**src/rtl/riscv_rfarb.sv**
```systemverilog
// riscv_rfarb: arbitrates the single register-file write port between the
// pipeline writeback stage and a small FIFO of long-latency results
// (mul/div, load refill). Writeback normally wins. A buffered result whose
// destination is overwritten by a younger writeback is invalidated and
// dropped without a port write.
// Optional feature: define RISCV_RFARB_STARVE_EN to add starvation
// protection. After STARVE_MAX consecutive losses the buffer head is forced
// through and the pipeline is stalled for that cycle.
module riscv_rfarb #(
  parameter int LU_DEPTH   = 2,
  parameter int STARVE_MAX = 4
) (
  input  logic        i_riscv_rfarb_clk,
  input  logic        i_riscv_rfarb_rst_n,
  input  logic        i_riscv_rfarb_wb_we,
  input  logic [4:0]  i_riscv_rfarb_wb_rdaddr,
  input  logic [63:0] i_riscv_rfarb_wb_rddata,
  input  logic        i_riscv_rfarb_lu_valid,
  input  logic [4:0]  i_riscv_rfarb_lu_rdaddr,
  input  logic [63:0] i_riscv_rfarb_lu_rddata,
  output logic        o_riscv_rfarb_lu_ready,
  output logic        o_riscv_rfarb_regwrite,
  output logic [4:0]  o_riscv_rfarb_rdaddr,
  output logic [63:0] o_riscv_rfarb_rddata,
  output logic        o_riscv_rfarb_stall
);

  localparam int            PW       = (LU_DEPTH > 1) ? $clog2(LU_DEPTH) : 1;
  localparam logic [2:0]    DEPTH_C  = 3'(LU_DEPTH);
  localparam logic [PW-1:0] LAST_PTR = PW'(LU_DEPTH - 1);

  logic [4:0]          r_buf_addr [LU_DEPTH];
  logic [63:0]         r_buf_data [LU_DEPTH];
  logic [LU_DEPTH-1:0] r_buf_vld;
  logic [PW-1:0]       r_rd_ptr;
  logic [PW-1:0]       r_wr_ptr;
  logic [2:0]          r_count;

  logic w_wb_act;
  logic w_head_present;
  logic w_head_valid;
  logic w_force;
  logic w_grant_wb;
  logic w_grant_head;
  logic w_pop;
  logic w_push;

  function automatic logic [PW-1:0] f_next(input logic [PW-1:0] p);
    return (p == LAST_PTR) ? '0 : p + 1'b1;
  endfunction

  // A write to x0 is not a request; the port counts as free from WB.
  assign w_wb_act       = i_riscv_rfarb_wb_we && (i_riscv_rfarb_wb_rdaddr != 5'd0);
  assign w_head_present = (r_count != 3'd0);
  assign w_head_valid   = w_head_present && r_buf_vld[r_rd_ptr];

  // Ready is based on the registered count only, so a pop in this cycle does
  // not free a slot until the next one. Held low while reset is asserted.
  assign o_riscv_rfarb_lu_ready = i_riscv_rfarb_rst_n && (r_count < DEPTH_C);

  // Results to x0 are accepted and then dropped.
  assign w_push = i_riscv_rfarb_lu_valid && o_riscv_rfarb_lu_ready &&
                  (i_riscv_rfarb_lu_rdaddr != 5'd0);

  // Per-cycle winner selection: a forced head, then WB, then a valid head.
  always_comb begin
    w_grant_wb   = 1'b0;
    w_grant_head = 1'b0;
    if (w_force) begin
      w_grant_head = 1'b1;
    end else if (w_wb_act) begin
      w_grant_wb = 1'b1;
    end else if (w_head_valid) begin
      w_grant_head = 1'b1;
    end
  end

  // An invalidated head leaves in one cycle, alongside any WB grant.
  assign w_pop = w_grant_head || (w_head_present && !r_buf_vld[r_rd_ptr]);

  // Result FIFO: push, pop and invalidation by a same-address WB write.
  always_ff @(posedge i_riscv_rfarb_clk or negedge i_riscv_rfarb_rst_n) begin
    if (!i_riscv_rfarb_rst_n) begin
      for (int i = 0; i < LU_DEPTH; i++) begin
        r_buf_addr[i] <= 5'd0;
        r_buf_data[i] <= 64'd0;
      end
      r_buf_vld <= '0;
      r_rd_ptr  <= '0;
      r_wr_ptr  <= '0;
      r_count   <= 3'd0;
    end else begin
      // Unoccupied slots may be cleared too; a push always re-validates them.
      if (w_grant_wb) begin
        for (int i = 0; i < LU_DEPTH; i++) begin
          if (r_buf_addr[i] == i_riscv_rfarb_wb_rdaddr) begin
            r_buf_vld[i] <= 1'b0;
          end
        end
      end
      // Placed after the kill loop so an entry accepted this cycle survives.
      if (w_push) begin
        r_buf_addr[r_wr_ptr] <= i_riscv_rfarb_lu_rdaddr;
        r_buf_data[r_wr_ptr] <= i_riscv_rfarb_lu_rddata;
        r_buf_vld[r_wr_ptr]  <= 1'b1;
        r_wr_ptr             <= f_next(r_wr_ptr);
      end
      if (w_pop) begin
        r_rd_ptr <= f_next(r_rd_ptr);
      end
      r_count <= r_count + {2'b00, w_push} - {2'b00, w_pop};
    end
  end

  // Registered write port; address and data hold when nothing is granted.
  always_ff @(posedge i_riscv_rfarb_clk or negedge i_riscv_rfarb_rst_n) begin
    if (!i_riscv_rfarb_rst_n) begin
      o_riscv_rfarb_regwrite <= 1'b0;
      o_riscv_rfarb_rdaddr   <= 5'd0;
      o_riscv_rfarb_rddata   <= 64'd0;
    end else if (w_grant_wb) begin
      o_riscv_rfarb_regwrite <= 1'b1;
      o_riscv_rfarb_rdaddr   <= i_riscv_rfarb_wb_rdaddr;
      o_riscv_rfarb_rddata   <= i_riscv_rfarb_wb_rddata;
    end else if (w_grant_head) begin
      o_riscv_rfarb_regwrite <= 1'b1;
      o_riscv_rfarb_rdaddr   <= r_buf_addr[r_rd_ptr];
      o_riscv_rfarb_rddata   <= r_buf_data[r_rd_ptr];
    end else begin
      o_riscv_rfarb_regwrite <= 1'b0;
    end
  end

`ifdef RISCV_RFARB_STARVE_EN
  localparam int            CW     = $clog2(STARVE_MAX + 1);
  localparam logic [CW-1:0] SMAX_C = CW'(STARVE_MAX);

  logic [CW-1:0] r_starve_cnt;

  // Gated by head validity so a stale saturated count never stalls on a
  // killed head that is only being drained.
  assign w_force = w_head_valid && (r_starve_cnt == SMAX_C);

  // Count consecutive losses of a valid head to WB; saturating.
  always_ff @(posedge i_riscv_rfarb_clk or negedge i_riscv_rfarb_rst_n) begin
    if (!i_riscv_rfarb_rst_n) begin
      r_starve_cnt <= '0;
    end else if (!w_head_present || w_grant_head) begin
      r_starve_cnt <= '0;
    end else if (w_head_valid && w_grant_wb && (r_starve_cnt != SMAX_C)) begin
      r_starve_cnt <= r_starve_cnt + 1'b1;
    end
  end
`else
  assign w_force = 1'b0;
`endif

  assign o_riscv_rfarb_stall = w_force;

endmodule

```
**config.mk**
```make
export PLATFORM = ihp-sg13g2
export DESIGN_NAME = riscv_rfarb
export DESIGN_NICKNAME = d
export VERILOG_FILES = /design/src/rtl/riscv_rfarb.sv
export SDC_FILE = /design/constraint.sdc
export NUM_CORES = 1
export LEC_CHECK = 0
export BUFFER_PORTS_ARGS = -buffer_cell sg13g2_buf_2
export CORE_MARGIN = 30
export CORE_UTILIZATION = 30
export CTS_CLUSTER_DIAMETER = 100
export DETAILED_ROUTE_END_ITERATION = 7
export PLACE_DENSITY = 0.51
export SETUP_SLACK_MARGIN = 0.5
export SYNTH_ARGS = -nofsm -noshare
export SYNTH_HDL_FRONTEND = slang
export SYNTH_SLANG_ARGS = --single-unit
export TNS_END_PERCENT = 20
```
**constraint.sdc**
```tcl
create_clock -name i_riscv_rfarb_clk -period 3.3 [get_ports i_riscv_rfarb_clk]
set_clock_uncertainty 0.1 [all_clocks]
set_input_delay 0.33 -clock i_riscv_rfarb_clk [delete_from_list [all_inputs] [get_ports i_riscv_rfarb_clk]]
set_output_delay 0.33 -clock i_riscv_rfarb_clk [all_outputs]
set_load 0.02 [all_outputs]
```
Yosys cells after proc, flatten, opt, wreduce, memory -nomap -nowiden

Cells that the tools add are included.

Bits in registers: 215
Word-level logic and storage cells: 72

Add/sub/neg operators: 4
Magnitude comparators: 7
Equal/unequal tests: 2
Multiplexer cells: 31
Bitwise logic cells: 3
Reduce and logical (&&, ||, !) cells: 14

Operator list:

| operator                                                              | count |
|---|---|
| 64-bit two-way mux                                                    | 6 |
| 128-bit bitwise mux                                                   | 1 |
| 64-bit demux with 1-bit select                                        | 1 |
| 5-bit two-way mux                                                     | 6 |
| 1-bit two-way mux                                                     | 12 |
| 10-bit bitwise mux                                                    | 1 |
| 5-bit == test                                                         | 2 |
| 5-bit nonzero test                                                    | 2 |
| 1-bit logical AND                                                     | 8 |
| 5-bit demux with 1-bit select                                         | 1 |
| 2-bit greater-or-equal comparator (second input constant)             | 2 |
| 1-bit by 2-bit < comparator with 1-bit output (second input constant) | 2 |
| 2-bit two-way mux                                                     | 2 |
| 1-bit inverter with 2-bit output                                      | 2 |
| 3-bit by 1-bit adder with 3-bit output                                | 1 |
| 3-bit by 2-bit < comparator with 1-bit output (second input constant) | 1 |
| 3-bit nonzero test                                                    | 1 |
| 3-bit by 1-bit subtractor with 3-bit output                           | 1 |
| 1-bit adder (second input constant)                                   | 2 |
| 2-bit by 1-bit < comparator with 1-bit output (second input constant) | 1 |
| 2-bit OR                                                              | 1 |
| 2-bit nonzero test                                                    | 1 |
| 1-bit demux with 1-bit select                                         | 1 |
| 1-bit greater-or-equal comparator (second input constant)             | 1 |
| other kinds (2)                                                       | 2 |

Longest topological paths before layout

Gate-level depths: netlist (run 1).

Depth in word-level cells: 7
Mapped depth: 7
Gate-level depth less buffers: 4

Least setup slack after synthesis (run 1)

Ideal clock, no wire load.

Path type: input -> register
Start point: in i_riscv_rfarb_lu_rdaddr[3]
End point: reg r_buf_addr[4] (netlist bit)
Arrival: 1028 ps
Data required time: 3083 ps
Setup slack: 2054 ps
Stages on the path: 6
Path buffers: 2
Cells stage by stage: or2_1 or4_1 and3_2 buf_16 buf_16 mux2_1

Longest elaborated chain between the ends: 2

RTL lines:

| item                           | line | text |
|---|---|---|
| start: declaration             | 19   | `input logic [4:0] i_riscv_rfarb_lu_rdaddr,` |
| 5-bit nonzero test             | 63   | `(i_riscv_rfarb_lu_rdaddr != 5'd0);` |
| 1-bit logical AND              | 62   | `assign w_push = i_riscv_rfarb_lu_valid && o_riscv_rfarb_lu_ready &&` |
| end signal: indexed assignment | 103  | `r_buf_addr[r_wr_ptr] <= i_riscv_rfarb_lu_rdaddr;` |
| end: declaration               | 32   | `logic [4:0] r_buf_addr [LU_DEPTH];` |

Every way passes these cells.
A chain may end at the register's enable or synchronous reset.

Worst setup path in the final report (run 1)

Start point: reg r_rd_ptr
End point: reg o_riscv_rfarb_rddata[33]

Longest elaborated chain between the ends: 6

RTL lines:

| item                                                                                               | line    | text |
|---|---|---|
| start: declaration                                                                                 | 35      | `logic [PW-1:0] r_rd_ptr;` |
| start signal: assignment                                                                           | 109     | `r_rd_ptr <= f_next(r_rd_ptr);` |
| 1-bit two-way mux (implied by the code) / 1-bit inverter with 2-bit output (equally long branches) | 55, 128 |  |
| 1-bit two-way mux (implied by the code) / 64-bit two-way mux (equally long branches)               | 55, 128 |  |
| 1-bit logical AND / 64-bit two-way mux (equally long branches)                                     | 55, 128 |  |
| 1-bit two-way mux / 64-bit two-way mux (equally long branches)                                     | 73, 128 |  |
| 1-bit two-way mux / 64-bit two-way mux (equally long branches)                                     | 71, 125 |  |
| 2-bit nonzero test (no line) / 64-bit two-way mux (equally long branches)                          | n/a     |  |
| end signal: assignment                                                                             | 124     | `o_riscv_rfarb_rddata <= i_riscv_rfarb_wb_rddata;` |
| end signal: assignment                                                                             | 128     | `o_riscv_rfarb_rddata <= r_buf_data[r_rd_ptr];` |
| end: declaration                                                                                   | 24      | `output logic [63:0] o_riscv_rfarb_rddata,` |

Parallel ways exist; a longest one is shown, timed or not. The select of a mux whose other input is x is not followed.

==> impl_metrics.csv, run 1 <==
group,metric,value,unit
worst_setup_path,delay_contributed_by_the_slowest_stage_of_the_critical_path,0.30,ns
yosys,yosys.cell_count.top_type,"sg13g2_mux2_1",
route,drt.antenna.violating_nets,0,
placement,port_buffers,212,
clock_network,tritoncts,"done",
finish,n_fill_cell,3872,
yosys,yosys.area.top_type_share,56.1,%
route,initialDrtViolationCount,154,
yosys,cell_area_after_synthesis,18800,µm²
worst_setup_path,worst_setup_path_end_kind,"flip-flop",
route,num_vias,5864,
finish,fin_nets,1093,
timing,rsz_0062_raised_after_global_routing,"no",
yosys,synth.largest_area_cell,"sg13g2_dfrbpq_1",
yosys,synth_ff_type,"sg13g2_dfrbpq_1",
clock_network,ctsLongestPathBuffers,3,
die,total_die_area,96300,µm²
yosys,synth-simple-area-share,1.67,%
yosys,synth_seq_area_share,56.1,%
yosys,ys_seq_elements,215,
clock_network,cts_hold_buf,0,
worst_hold_path,min_path_type,"in2reg",
finish,area_growth_from_synthesis_to_layout,14.3,%
clock_network,clock_sinks,215,
yosys,ys_top_cells_by_count,"sg13g2_mux2_1, sg13g2_dfrbpq_1, sg13g2_buf_16",
timing,final.setup.tns,0,ns
yosys,synth_cell_types,27,
timing,finalSetupViolCount,0,
timing,worst_hold_slack,0.119,ns
outcome,run_status,"completed",
yosys,synthMuxAreaShare,33.3,%
die,floorplan.die.height,310,µm
grt,grt_pass1_vias,6944,
clock_network,clkLatencyLatePin,0.30,ns
placement,gp_congestion,0.552,
worst_setup_path,crit_path_max_fanout,8,
clock_network,cts_resized,0,
worst_setup_path,critical_path.slowest_cell,"sg13g2_dfrbpq_1",
die,core.rowCount,66,
worst_setup_path,crit_required,3.38,ns
worst_setup_path,crit_arrival,2.20,ns
grt,grt_max_degree,9,
die,core-area,62300,µm²
die,io_pins,214,
pwr,vdd_ir_drop_max,5570,µV
yosys,synth_compound_gate_area_share,0.666,%
timing,drv_slew,0,
yosys,yosysWarnings,1,
grt,grt_first_pass_wirelength,55.9,mm
worst_setup_path,timing.critical_path.cells,"buf_1 -> buf_1 -> buf_1 -> buf_1 -> mux2_1 -> mux2_1 -> mux2_1",
finish,final_layout_size_suffix_gt1_share,27.7,%
clock_network,post-cts-setup-buffers,0,
die,n_tap_cell,0,
grt,grt.total_usage,5.16,%
finish,finish.utilization,34.5,%
route,drtPass1Iterations,4,
yosys,syn_avg_cell_area,28.7,µm²
timing,report.final.hold_viol_count,0,
timing,maxSlewHeadroom,83.2,%
route,drc,0,
route,routed_via_density,6.17,
clock_network,cts_max_level,2,
clock_network,path_clk_slew,0.03,ns
yosys,synth_comb_area_leader,"multiplexers",
timing,tightestPinTransition,0.421,ns
finish,antenna_cells_inserted,0,
grt,antenna_found_initial,0,
pwr,post_route_total_power,10.7,mW
timing,max_clock_freq,472,MHz
grt,gr-total-overflow,0,
worst_setup_path,setup.worst_path.start_class,"flip-flop",
route,overall_routed_net_length,38.8,mm
yosys,post_synth_inst_count,655,
worst_setup_path,critPathMostFrequentCell,"sg13g2_buf_1",
run,timing.max_cap.violations,0,
clock_network,number_of_buffers_added_by_the_clock_tree_synthesis_step,33,
finish,final_area,21500,µm²
yosys,synth.top_cells.by_area,"sg13g2_dfrbpq_1, sg13g2_mux2_1, sg13g2_buf_16, sg13g2_buf_8, sg13g2_xnor2_1",
clock_network,clock_tree.root_cell,"sg13g2_buf_8",
yosys,syn-num-nets,797,
yosys,yosys.area_share.xor_xnor,0.850,%
die,floorplan.die.width,310,µm
pwr,cellLeakagePower,2710,nW
pwr,power.density_cell_area,496,nW/µm²
worst_setup_path,timing_worst_setup_path_type,"reg2reg",
route,routed_wire_length_per_instance,40.8,µm
placement,placedInstanceArea,20000,µm²
timing,min_period,2.12,ns
placement,hpwl,30.8,mm
die,initial_util,30.2,%
timing,max_fanout_violation_count,0,
timing,finalCritPeriodShare,64.2,%
## cell usage in the layout (no fill, tap or decap), types with 3 or more instances in the layout
cell type        count
sg13g2_a21o_1        5
sg13g2_buf_1        85
sg13g2_buf_16       29
sg13g2_buf_2       217
sg13g2_buf_8         5
sg13g2_dfrbpq_1    215
sg13g2_inv_1         3
sg13g2_mux2_1      345
sg13g2_nand2_1       3
sg13g2_nand3_1       5
sg13g2_or4_1         4
sg13g2_xnor2_1       7
sg13g2_xor2_1        4
## state kept, by name, indices dropped and copies added (netlist names)
signal / flops
r_count: 3
r_buf_data: 128
r_buf_addr: 10
o_riscv_rfarb_regwrite: 1
r_wr_ptr: 1
r_rd_ptr: 1
o_riscv_rfarb_rddata: 64
o_riscv_rfarb_rdaddr: 5
r_buf_vld: 2
## layout make-up
type / count / area (µm²) / share of cell area (%)
flip-flops and latches: 215 / 10500 / 49.0
tie cells: 1 / 7.26 / 0.0338
clock buffers: 34 / 1430 / 6.68
clock inverters: 1 / 10.9 / 0.0507
repair buffers: 304 / 2610 / 12.2
multi-input cells: 393 / 6860 / 31.9
inverters: 3 / 16.3 / 0.0760
## through the flow
| step | setup slack [ns] | cells |
|---|---|---|
| global route | 0.988 | 951 |
| floorplan | 2.05 | 655 |
| CTS | 1.10 | 951 |
| detailed placement | 1.11 | 916 |
| finish | 1.18 | 951 |
| global placement | 1.14 | 916 |
## report_power, final
part           internal [mW]  total (mW)  switching (mW)
clock network           1.38        2.15           0.764
registers               5.17        5.59           0.419
logic                   1.76        2.91            1.14
## metal layers
metal   routed length, µm  GRT usage (%)
Metal5                  0              0
Metal4                 74              0
Metal3              20100           9.71
Metal2              18600           11.0
## worst paths after layout
path | from | endpoint | slack (ns) | cells past startpoint
min | i_riscv_rfarb_wb_rddata[23] | o_riscv_rfarb_rddata[23] | 0.12 | 2
min reg2reg | r_buf_data[25] | r_buf_data[25] | 0.21 | 1
max | r_rd_ptr | o_riscv_rfarb_rddata[33] | 1.18 | 7
max reg2reg | r_rd_ptr | o_riscv_rfarb_rddata[33] | 1.18 | 7
max in group asynchronous | i_riscv_rfarb_rst_n | o_riscv_rfarb_rddata[0] | 1.52 | 7
min in group asynchronous | i_riscv_rfarb_rst_n | r_buf_data[106] | 0.38 | 2
## cells by family after synthesis
logic type	after synthesis
AO/OA/AOI/OAI	10
XOR/XNOR	11
buffers and inverters	46
flip-flops	215
multiplexers	345
other	1
AND/OR/NAND/NOR	27
## worst max-delay path: cells and delay by family (launching register included)
family / cells / cell delay [ns]
buf+inv: 4 / 1.15
flops: 1 / 0.30
mux: 3 / 0.45
Power figures use the tool's default switching activity.
==> inputs of run 2 (changes only) <==
==> constraint.sdc (replaced) <==
create_clock -name i_riscv_rfarb_clk -period 2 [get_ports i_riscv_rfarb_clk]
set_clock_uncertainty 0.1 [all_clocks]
set_input_delay 0.2 -clock i_riscv_rfarb_clk [delete_from_list [all_inputs] [get_ports i_riscv_rfarb_clk]]
set_output_delay 0.2 -clock i_riscv_rfarb_clk [all_outputs]
set_load 0.02 [all_outputs]
==> run 2 against run 1 <==
Effect of this change: cell area increased by 11%; sequential cell count stayed put; highest routed layer unchanged; sequential power up 65%; core utilization rose by 3.8 points; first-iteration DRC count down 7.1%; sequential share of layout area shrank 4.9 points; die area unchanged; critical path type unchanged; non-clock buffer count rose by 149; routed wire length grew 3.2%.
==> impl_metrics.csv, run 2 (synthesized netlist as in run 1, its figures left out) <==
group,metric,value,unit
outcome,run_status,"completed",
die,core.rowCount,66,
clock_network,ctsLongestPathBuffers,3,
clock_network,tritoncts,"done",
finish,final_layout_size_suffix_gt1_share,26.3,%
die,initial_util,30.2,%
finish,layout_commonest_cell,"sg13g2_mux2_1",
timing,max_clock_freq,690,MHz
die,floorplan.die.width,310,µm
finish,fin_nets,1241,
route,drc,0,
route,metal4WireLength,85,µm
pwr,power.density_cell_area,744,nW/µm²
pwr,cellLeakagePower,2610,nW
clock_network,clock_tree.root_cell,"sg13g2_buf_8",
route,routedLengthmetal2,19.9,mm
timing,worst_hold_slack,0.0196,ns
finish,final_area,23900,µm²
grt,gr-total-overflow,0,
timing,drv_slew,0,
placement,placedInstanceArea,20200,µm²
die,total_die_area,96300,µm²
finish,leading_registers_by_flop_count,"r_buf_data: 128 flops, o_riscv_rfarb_rddata: 64 flops, r_buf_addr: 10 flops",
timing,max_fanout_violation_count,0,
route,initialDrtViolationCount,143,
finish,area_of_combinational_cells_with_multiple_inputs,6860,µm²
route,routed_via_density,5.81,
run,timing.max_cap.violations,0,
pwr,vdd_ir_drop_max,6080,µV
timing,report.final.hold_viol_count,0,
pwr,post_route_total_power,17.7,mW
grt,grt_max_degree,9,
clock_network,cts_max_level,2,
worst_setup_path,worst_setup_path_end_kind,"flip-flop",
timing,finalSetupViolCount,0,
worst_setup_path,crit_required,2.08,ns
route,drtPass1Iterations,4,
clock_network,path_clk_slew,0.03,ns
worst_hold_path,min_path_type,"in2reg",
timing,rsz_0062_raised_after_global_routing,"yes",
grt,antenna_found_initial,0,
finish,n_fill_cell,3696,
timing,final.setup.tns,0,ns
route,routed_wire_length_per_instance,36.4,µm
route,routed-wl-metal3,20.0,mm
placement,port_buffers,212,
timing,tightestPinTransition,0.333,ns
finish,antenna_cells_inserted,0,
route,num_vias,6390,
die,io_pins,214,
timing,finalCritPeriodShare,72.5,%
placement,hpwl,30.9,mm
worst_setup_path,crit_arrival,1.53,ns
die,floorplan.die.height,310,µm
finish,seq_area,10500,µm²
worst_setup_path,setup.worst_path.start_class,"flip-flop",
timing,maxSlewHeadroom,86.7,%
grt,grt.total_usage,5.34,%
finish,largest_register_ff_count,128,
finish,area_growth_from_synthesis_to_layout,27.0,%
die,n_tap_cell,0,
placement,gp_congestion,0.554,
finish,largest_register,"r_buf_data",
clock_network,clkLatencyLatePin,0.30,ns
clock_network,clock_sinks,215,
route,overall_routed_net_length,40.0,mm
worst_setup_path,crit_path_max_fanout,8,
worst_setup_path,timing_worst_setup_path_type,"reg2reg",
route,drt.antenna.violating_nets,0,
die,core-area,62300,µm²
grt,grt_pass1_vias,7520,
timing,min_period,1.45,ns
clock_network,number_of_buffers_added_by_the_clock_tree_synthesis_step,32,
grt,grt_first_pass_wirelength,58.6,mm
finish,final_cell_mix,"sg13g2_mux2_1, sg13g2_buf_2, sg13g2_dfrbpq_1",
run 2: changes by cell type in the layout (fill, tap and decap cells not counted), moves of 4 or more:
cell                  delta
sg13g2_buf_8             +4
sg13g2_buf_2            +19
sg13g2_dlygate4sd3_1   +135
sg13g2_buf_1            -13
sg13g2_buf_4             +4
run 2: per-stage QoR:
step | util (%) | instances | setup slack (ns)
5_1_grt | 38.3 | 1099 | 0.438
4_1_cts | 38.2 | 1096 | 0.456
6_report | 38.3 | 1099 | 0.550
3_3_place_gp | 32.4 | 929 | 0.281
3_5_place_dp | 32.4 | 929 | 0.267
2_1_floorplan | - | 655 | 0.840
run 2: report_power, final:
group	switching (mW)	internal, mW
logic	1.95	3.14
registers	0.679	8.54
clock network	1.23	2.21
run 2: timing repair:
action / 4_1_cts / 5_1_grt
gates resized for setup: 6 / 16
pin swaps: 0 / 1
endpoints found under the hold margin: 197 / 2
setup buffers: 0 / 1
setup endpoints to repair: 87 / 157
hold buffers: 133 / 2
run 2: area by class of cell:
cell class,instances,share of cell area (%)
Clock buffer,33,5.82
Clock inverter,1,0.0228
Inverter,3,0.0684
Multi-Input combinational cell,393,28.7
Sequential cell,215,44.2
Tie cell,1,0.0304
Timing Repair Buffer,453,21.2
run 2: critical path, stage by stage (launching register included):
cell and delay (ns):
sg13g2_dfrbpq_1 0.22, sg13g2_nor2_2 0.12, sg13g2_nand3_1 0.18, sg13g2_nor3_2 0.13, sg13g2_buf_4 0.17, sg13g2_buf_1 0.20, sg13g2_mux2_1 0.20
run 2: path summary, 6_finish.rpt:
| kind | startpoint | to | slack, ns | cells past startpoint |
|---|---|---|---|---|
| min in group asynchronous | i_riscv_rfarb_rst_n | o_riscv_rfarb_rddata[44] | 0.17 | 2 |
| max in group asynchronous | i_riscv_rfarb_rst_n | r_buf_data[5] | 0.77 | 5 |
| worst max-delay path | r_count[1] | r_buf_data[117] | 0.55 | 6 |
| worst max register to register | r_count[1] | r_buf_data[117] | 0.55 | 6 |
| worst min register to register | r_buf_vld[1] | r_buf_vld[1] | 0.21 | 1 |
| worst min-delay path | i_riscv_rfarb_wb_rddata[58] | o_riscv_rfarb_rddata[58] | 0.02 | 2 |
run 2: routing by layer:
metal / vias up / part of all wire, % / global-route usage (%)
Metal1: 3435 / - / -
Metal2: 2941 / 50 / 11.7
Metal3: 14 / 50 / 9.79
Metal4: 0 / 0.21 / 0
Metal5: - / 0 / 0
==> inputs of run 3 (changes only) <==
==> constraint.sdc (replaced) <==
create_clock -name i_riscv_rfarb_clk -period 1.5 [get_ports i_riscv_rfarb_clk]
set_clock_uncertainty 0.1 [all_clocks]
set_input_delay 0.15 -clock i_riscv_rfarb_clk [delete_from_list [all_inputs] [get_ports i_riscv_rfarb_clk]]
set_output_delay 0.15 -clock i_riscv_rfarb_clk [all_outputs]
set_load 0.02 [all_outputs]
==> run 3 against run 2 <==
Effect of this change: die area did not move; core utilization increased by 2.1 points; register-to-register slack worse by 0.29 ns; combinational power rose by 53%; maximum frequency increased by 17%; critical path type unchanged; critical endpoint is now r_buf_data[110].
==> impl_metrics.csv, run 3 (synthesized netlist as in run 1, its figures left out) <==
group,metric,value,unit
pwr,vdd_ir_drop_max,7210,µV
die,core-area,62300,µm²
finish,final-instance-count-excl-fill,1127,
finish,layout_commonest_cell,"sg13g2_mux2_1",
worst_setup_path,critical_path.slowest_cell,"sg13g2_dfrbpq_2",
timing,max_fanout_violation_count,0,
timing,report.final.hold_viol_count,0,
route,metal4WireLength,36,µm
timing,rsz_0062_raised_after_global_routing,"yes",
finish,final_cell_mix,"sg13g2_mux2_1, sg13g2_buf_2, sg13g2_dfrbpq_1",
route,drc,0,
timing,drv_slew,0,
route,routed_via_density,5.77,
timing,min_period,1.24,ns
die,floorplan.die.height,310,µm
clock_network,cts_max_level,2,
die,n_tap_cell,0,
grt,grt.total_usage,5.50,%
finish,antenna_cells_inserted,0,
placement,numPlacedInstances,933,
finish,largest_register_ff_count,128,
clock_network,clock_tree.root_cell,"sg13g2_buf_8",
grt,grt_max_degree,9,
placement,gp_congestion,0.559,
die,total_die_area,96300,µm²
placement,placedInstanceArea,20500,µm²
clock_network,clkLatencyLatePin,0.30,ns
route,routedLengthmetal2,19.9,mm
worst_setup_path,critPathMostFrequentCell,"sg13g2_buf_16",
clock_network,ctsLongestPathBuffers,3,
worst_setup_path,crit_path_max_fanout,8,
die,initial_util,30.2,%
grt,gr-total-overflow,0,
clock_network,path_clk_slew,0.03,ns
worst_setup_path,worst_setup_path_end_kind,"flip-flop",
finish,n_fill_cell,3603,
route,routed_wire_length_per_instance,36.5,µm
grt,antenna_found_initial,0,
pwr,cellLeakagePower,2580,nW
finish,final_layout_size_suffix_gt1_share,29.4,%
worst_setup_path,setup.worst_path.start_class,"flip-flop",
finish,fin_nets,1267,
route,drtPass1Iterations,4,
worst_setup_path,timing.critical_path.cells,"nor2_2 -> nand3_1 -> nor3_2 -> buf_8 -> buf_16 -> buf_16 -> mux2_1",
route,routed-wl-metal3,21.2,mm
timing,worst_hold_slack,0.0722,ns
finish,leading_registers_by_flop_count,"r_buf_data: 128 flops, o_riscv_rfarb_rddata: 64 flops, r_buf_addr: 10 flops",
die,floorplan.die.width,310,µm
pwr,power.density_cell_area,987,nW/µm²
clock_network,clock_sinks,215,
finish,area_growth_from_synthesis_to_layout,33.8,%
worst_hold_path,min_path_type,"in2async",
worst_setup_path,crit_required,1.58,ns
grt,grt_pass1_vias,7764,
worst_setup_path,timing_worst_setup_path_type,"reg2reg",
outcome,run_status,"completed",
worst_setup_path,crit_arrival,1.32,ns
route,drt.antenna.violating_nets,0,
timing,maxSlewHeadroom,87.6,%
grt,grt_first_pass_wirelength,60.2,mm
clock_network,number_of_buffers_added_by_the_clock_tree_synthesis_step,33,
route,overall_routed_net_length,41.2,mm
finish,final_area,25100,µm²
run,timing.max_cap.violations,0,
worst_setup_path,delay_contributed_by_the_slowest_stage_of_the_critical_path,0.19,ns
route,num_vias,6505,
timing,finalCritPeriodShare,82.8,%
die,io_pins,214,
placement,hpwl,31.5,mm
die,core.rowCount,66,
timing,finalSetupViolCount,0,
timing,tightestPinTransition,0.310,ns
clock_network,tritoncts,"done",
pwr,post_route_total_power,24.8,mW
finish,largest_register,"r_buf_data",
route,initialDrtViolationCount,135,
placement,port_buffers,212,
timing,max_clock_freq,805,MHz
==> run 3: cell types whose count changed in the layout (fill, tap and decap cells not counted) <==
cell	before	now
sg13g2_buf_1	72	58
sg13g2_buf_16	28	44
sg13g2_buf_2	236	228
sg13g2_buf_4	6	10
sg13g2_buf_8	9	35
sg13g2_dfrbpq_1	214	211
sg13g2_dfrbpq_2	1	4
sg13g2_dlygate4sd3_1	135	138
sg13g2_inv_2	0	1
==> run 3: repair_timing <==
action,in CTS,in global routing
pin swaps,4,4
setup endpoints to repair,253,263
setup buffers,7,12
hold endpoints to repair,207,2
hold buffers,137,1
gates resized for setup,63,23
==> run 3: final cells by class <==
class / instances / area [µm²] / area share, %
Inverter: 3 / 16.3 / 0.0649
Timing Repair Buffer: 478 / 6270 / 25.0
Multi-Input combinational cell: 393 / 6860 / 27.3
Sequential cell: 215 / 10500 / 41.9
Clock buffer: 35 / 1440 / 5.71
Tie cell: 1 / 7.26 / 0.0289
Clock inverter: 2 / 12.7 / 0.0505
==> run 3: critical path: cells and delay by family (launching register included) <==
kind                   cells  cell delay [ns]
and+or+nand+nor            3             0.39
buffers and inverters      3             0.29
DFF                        1             0.19
muxes                      1             0.15
==> run 3: path summary, 6_finish.rpt <==
check	from	cells after the start	end	slack [ns]
setup / recovery	r_count[2]	7	r_buf_data[110]	0.26
hold / removal	i_riscv_rfarb_rst_n	2	r_count[2]	0.07
hold reg to reg	r_buf_vld[1]	1	r_buf_vld[1]	0.21
max in group asynchronous	i_riscv_rfarb_rst_n	5	r_buf_data[123]	0.38
setup reg to reg	r_count[2]	7	r_buf_data[110]	0.26
min in group i_riscv_rfarb_clk	i_riscv_rfarb_wb_we	5	r_count[1]	0.08
==> run 3: stage by stage <==
step,setup WS (ns),utilization (%),setup TNS [ns]
floorplan,0.364,-,0
global placement,0.0328,32.9,0
detailed placement,-0.0899,32.9,-1.24
CTS,0.241,39.8,0
global route,0.173,40.4,0
finish,0.258,40.4,0
==> run 3: routing by layer <==
metal / up-vias / part of all wire [%] / GRT usage (%)
Metal1: 3495 / - / -
Metal2: 3002 / 48 / 11.7
Metal3: 8 / 51 / 10.4
Metal4: 0 / 0.087 / 0
Metal5: - / 0 / 0
==> run 3: report_power, final <==
part | total (mW) | switching [mW] | internal (mW)
combinational | 7.78 | 2.77 | 5.01
sequential | 12.3 | 0.905 | 11.4
clock | 4.74 | 1.70 | 3.04
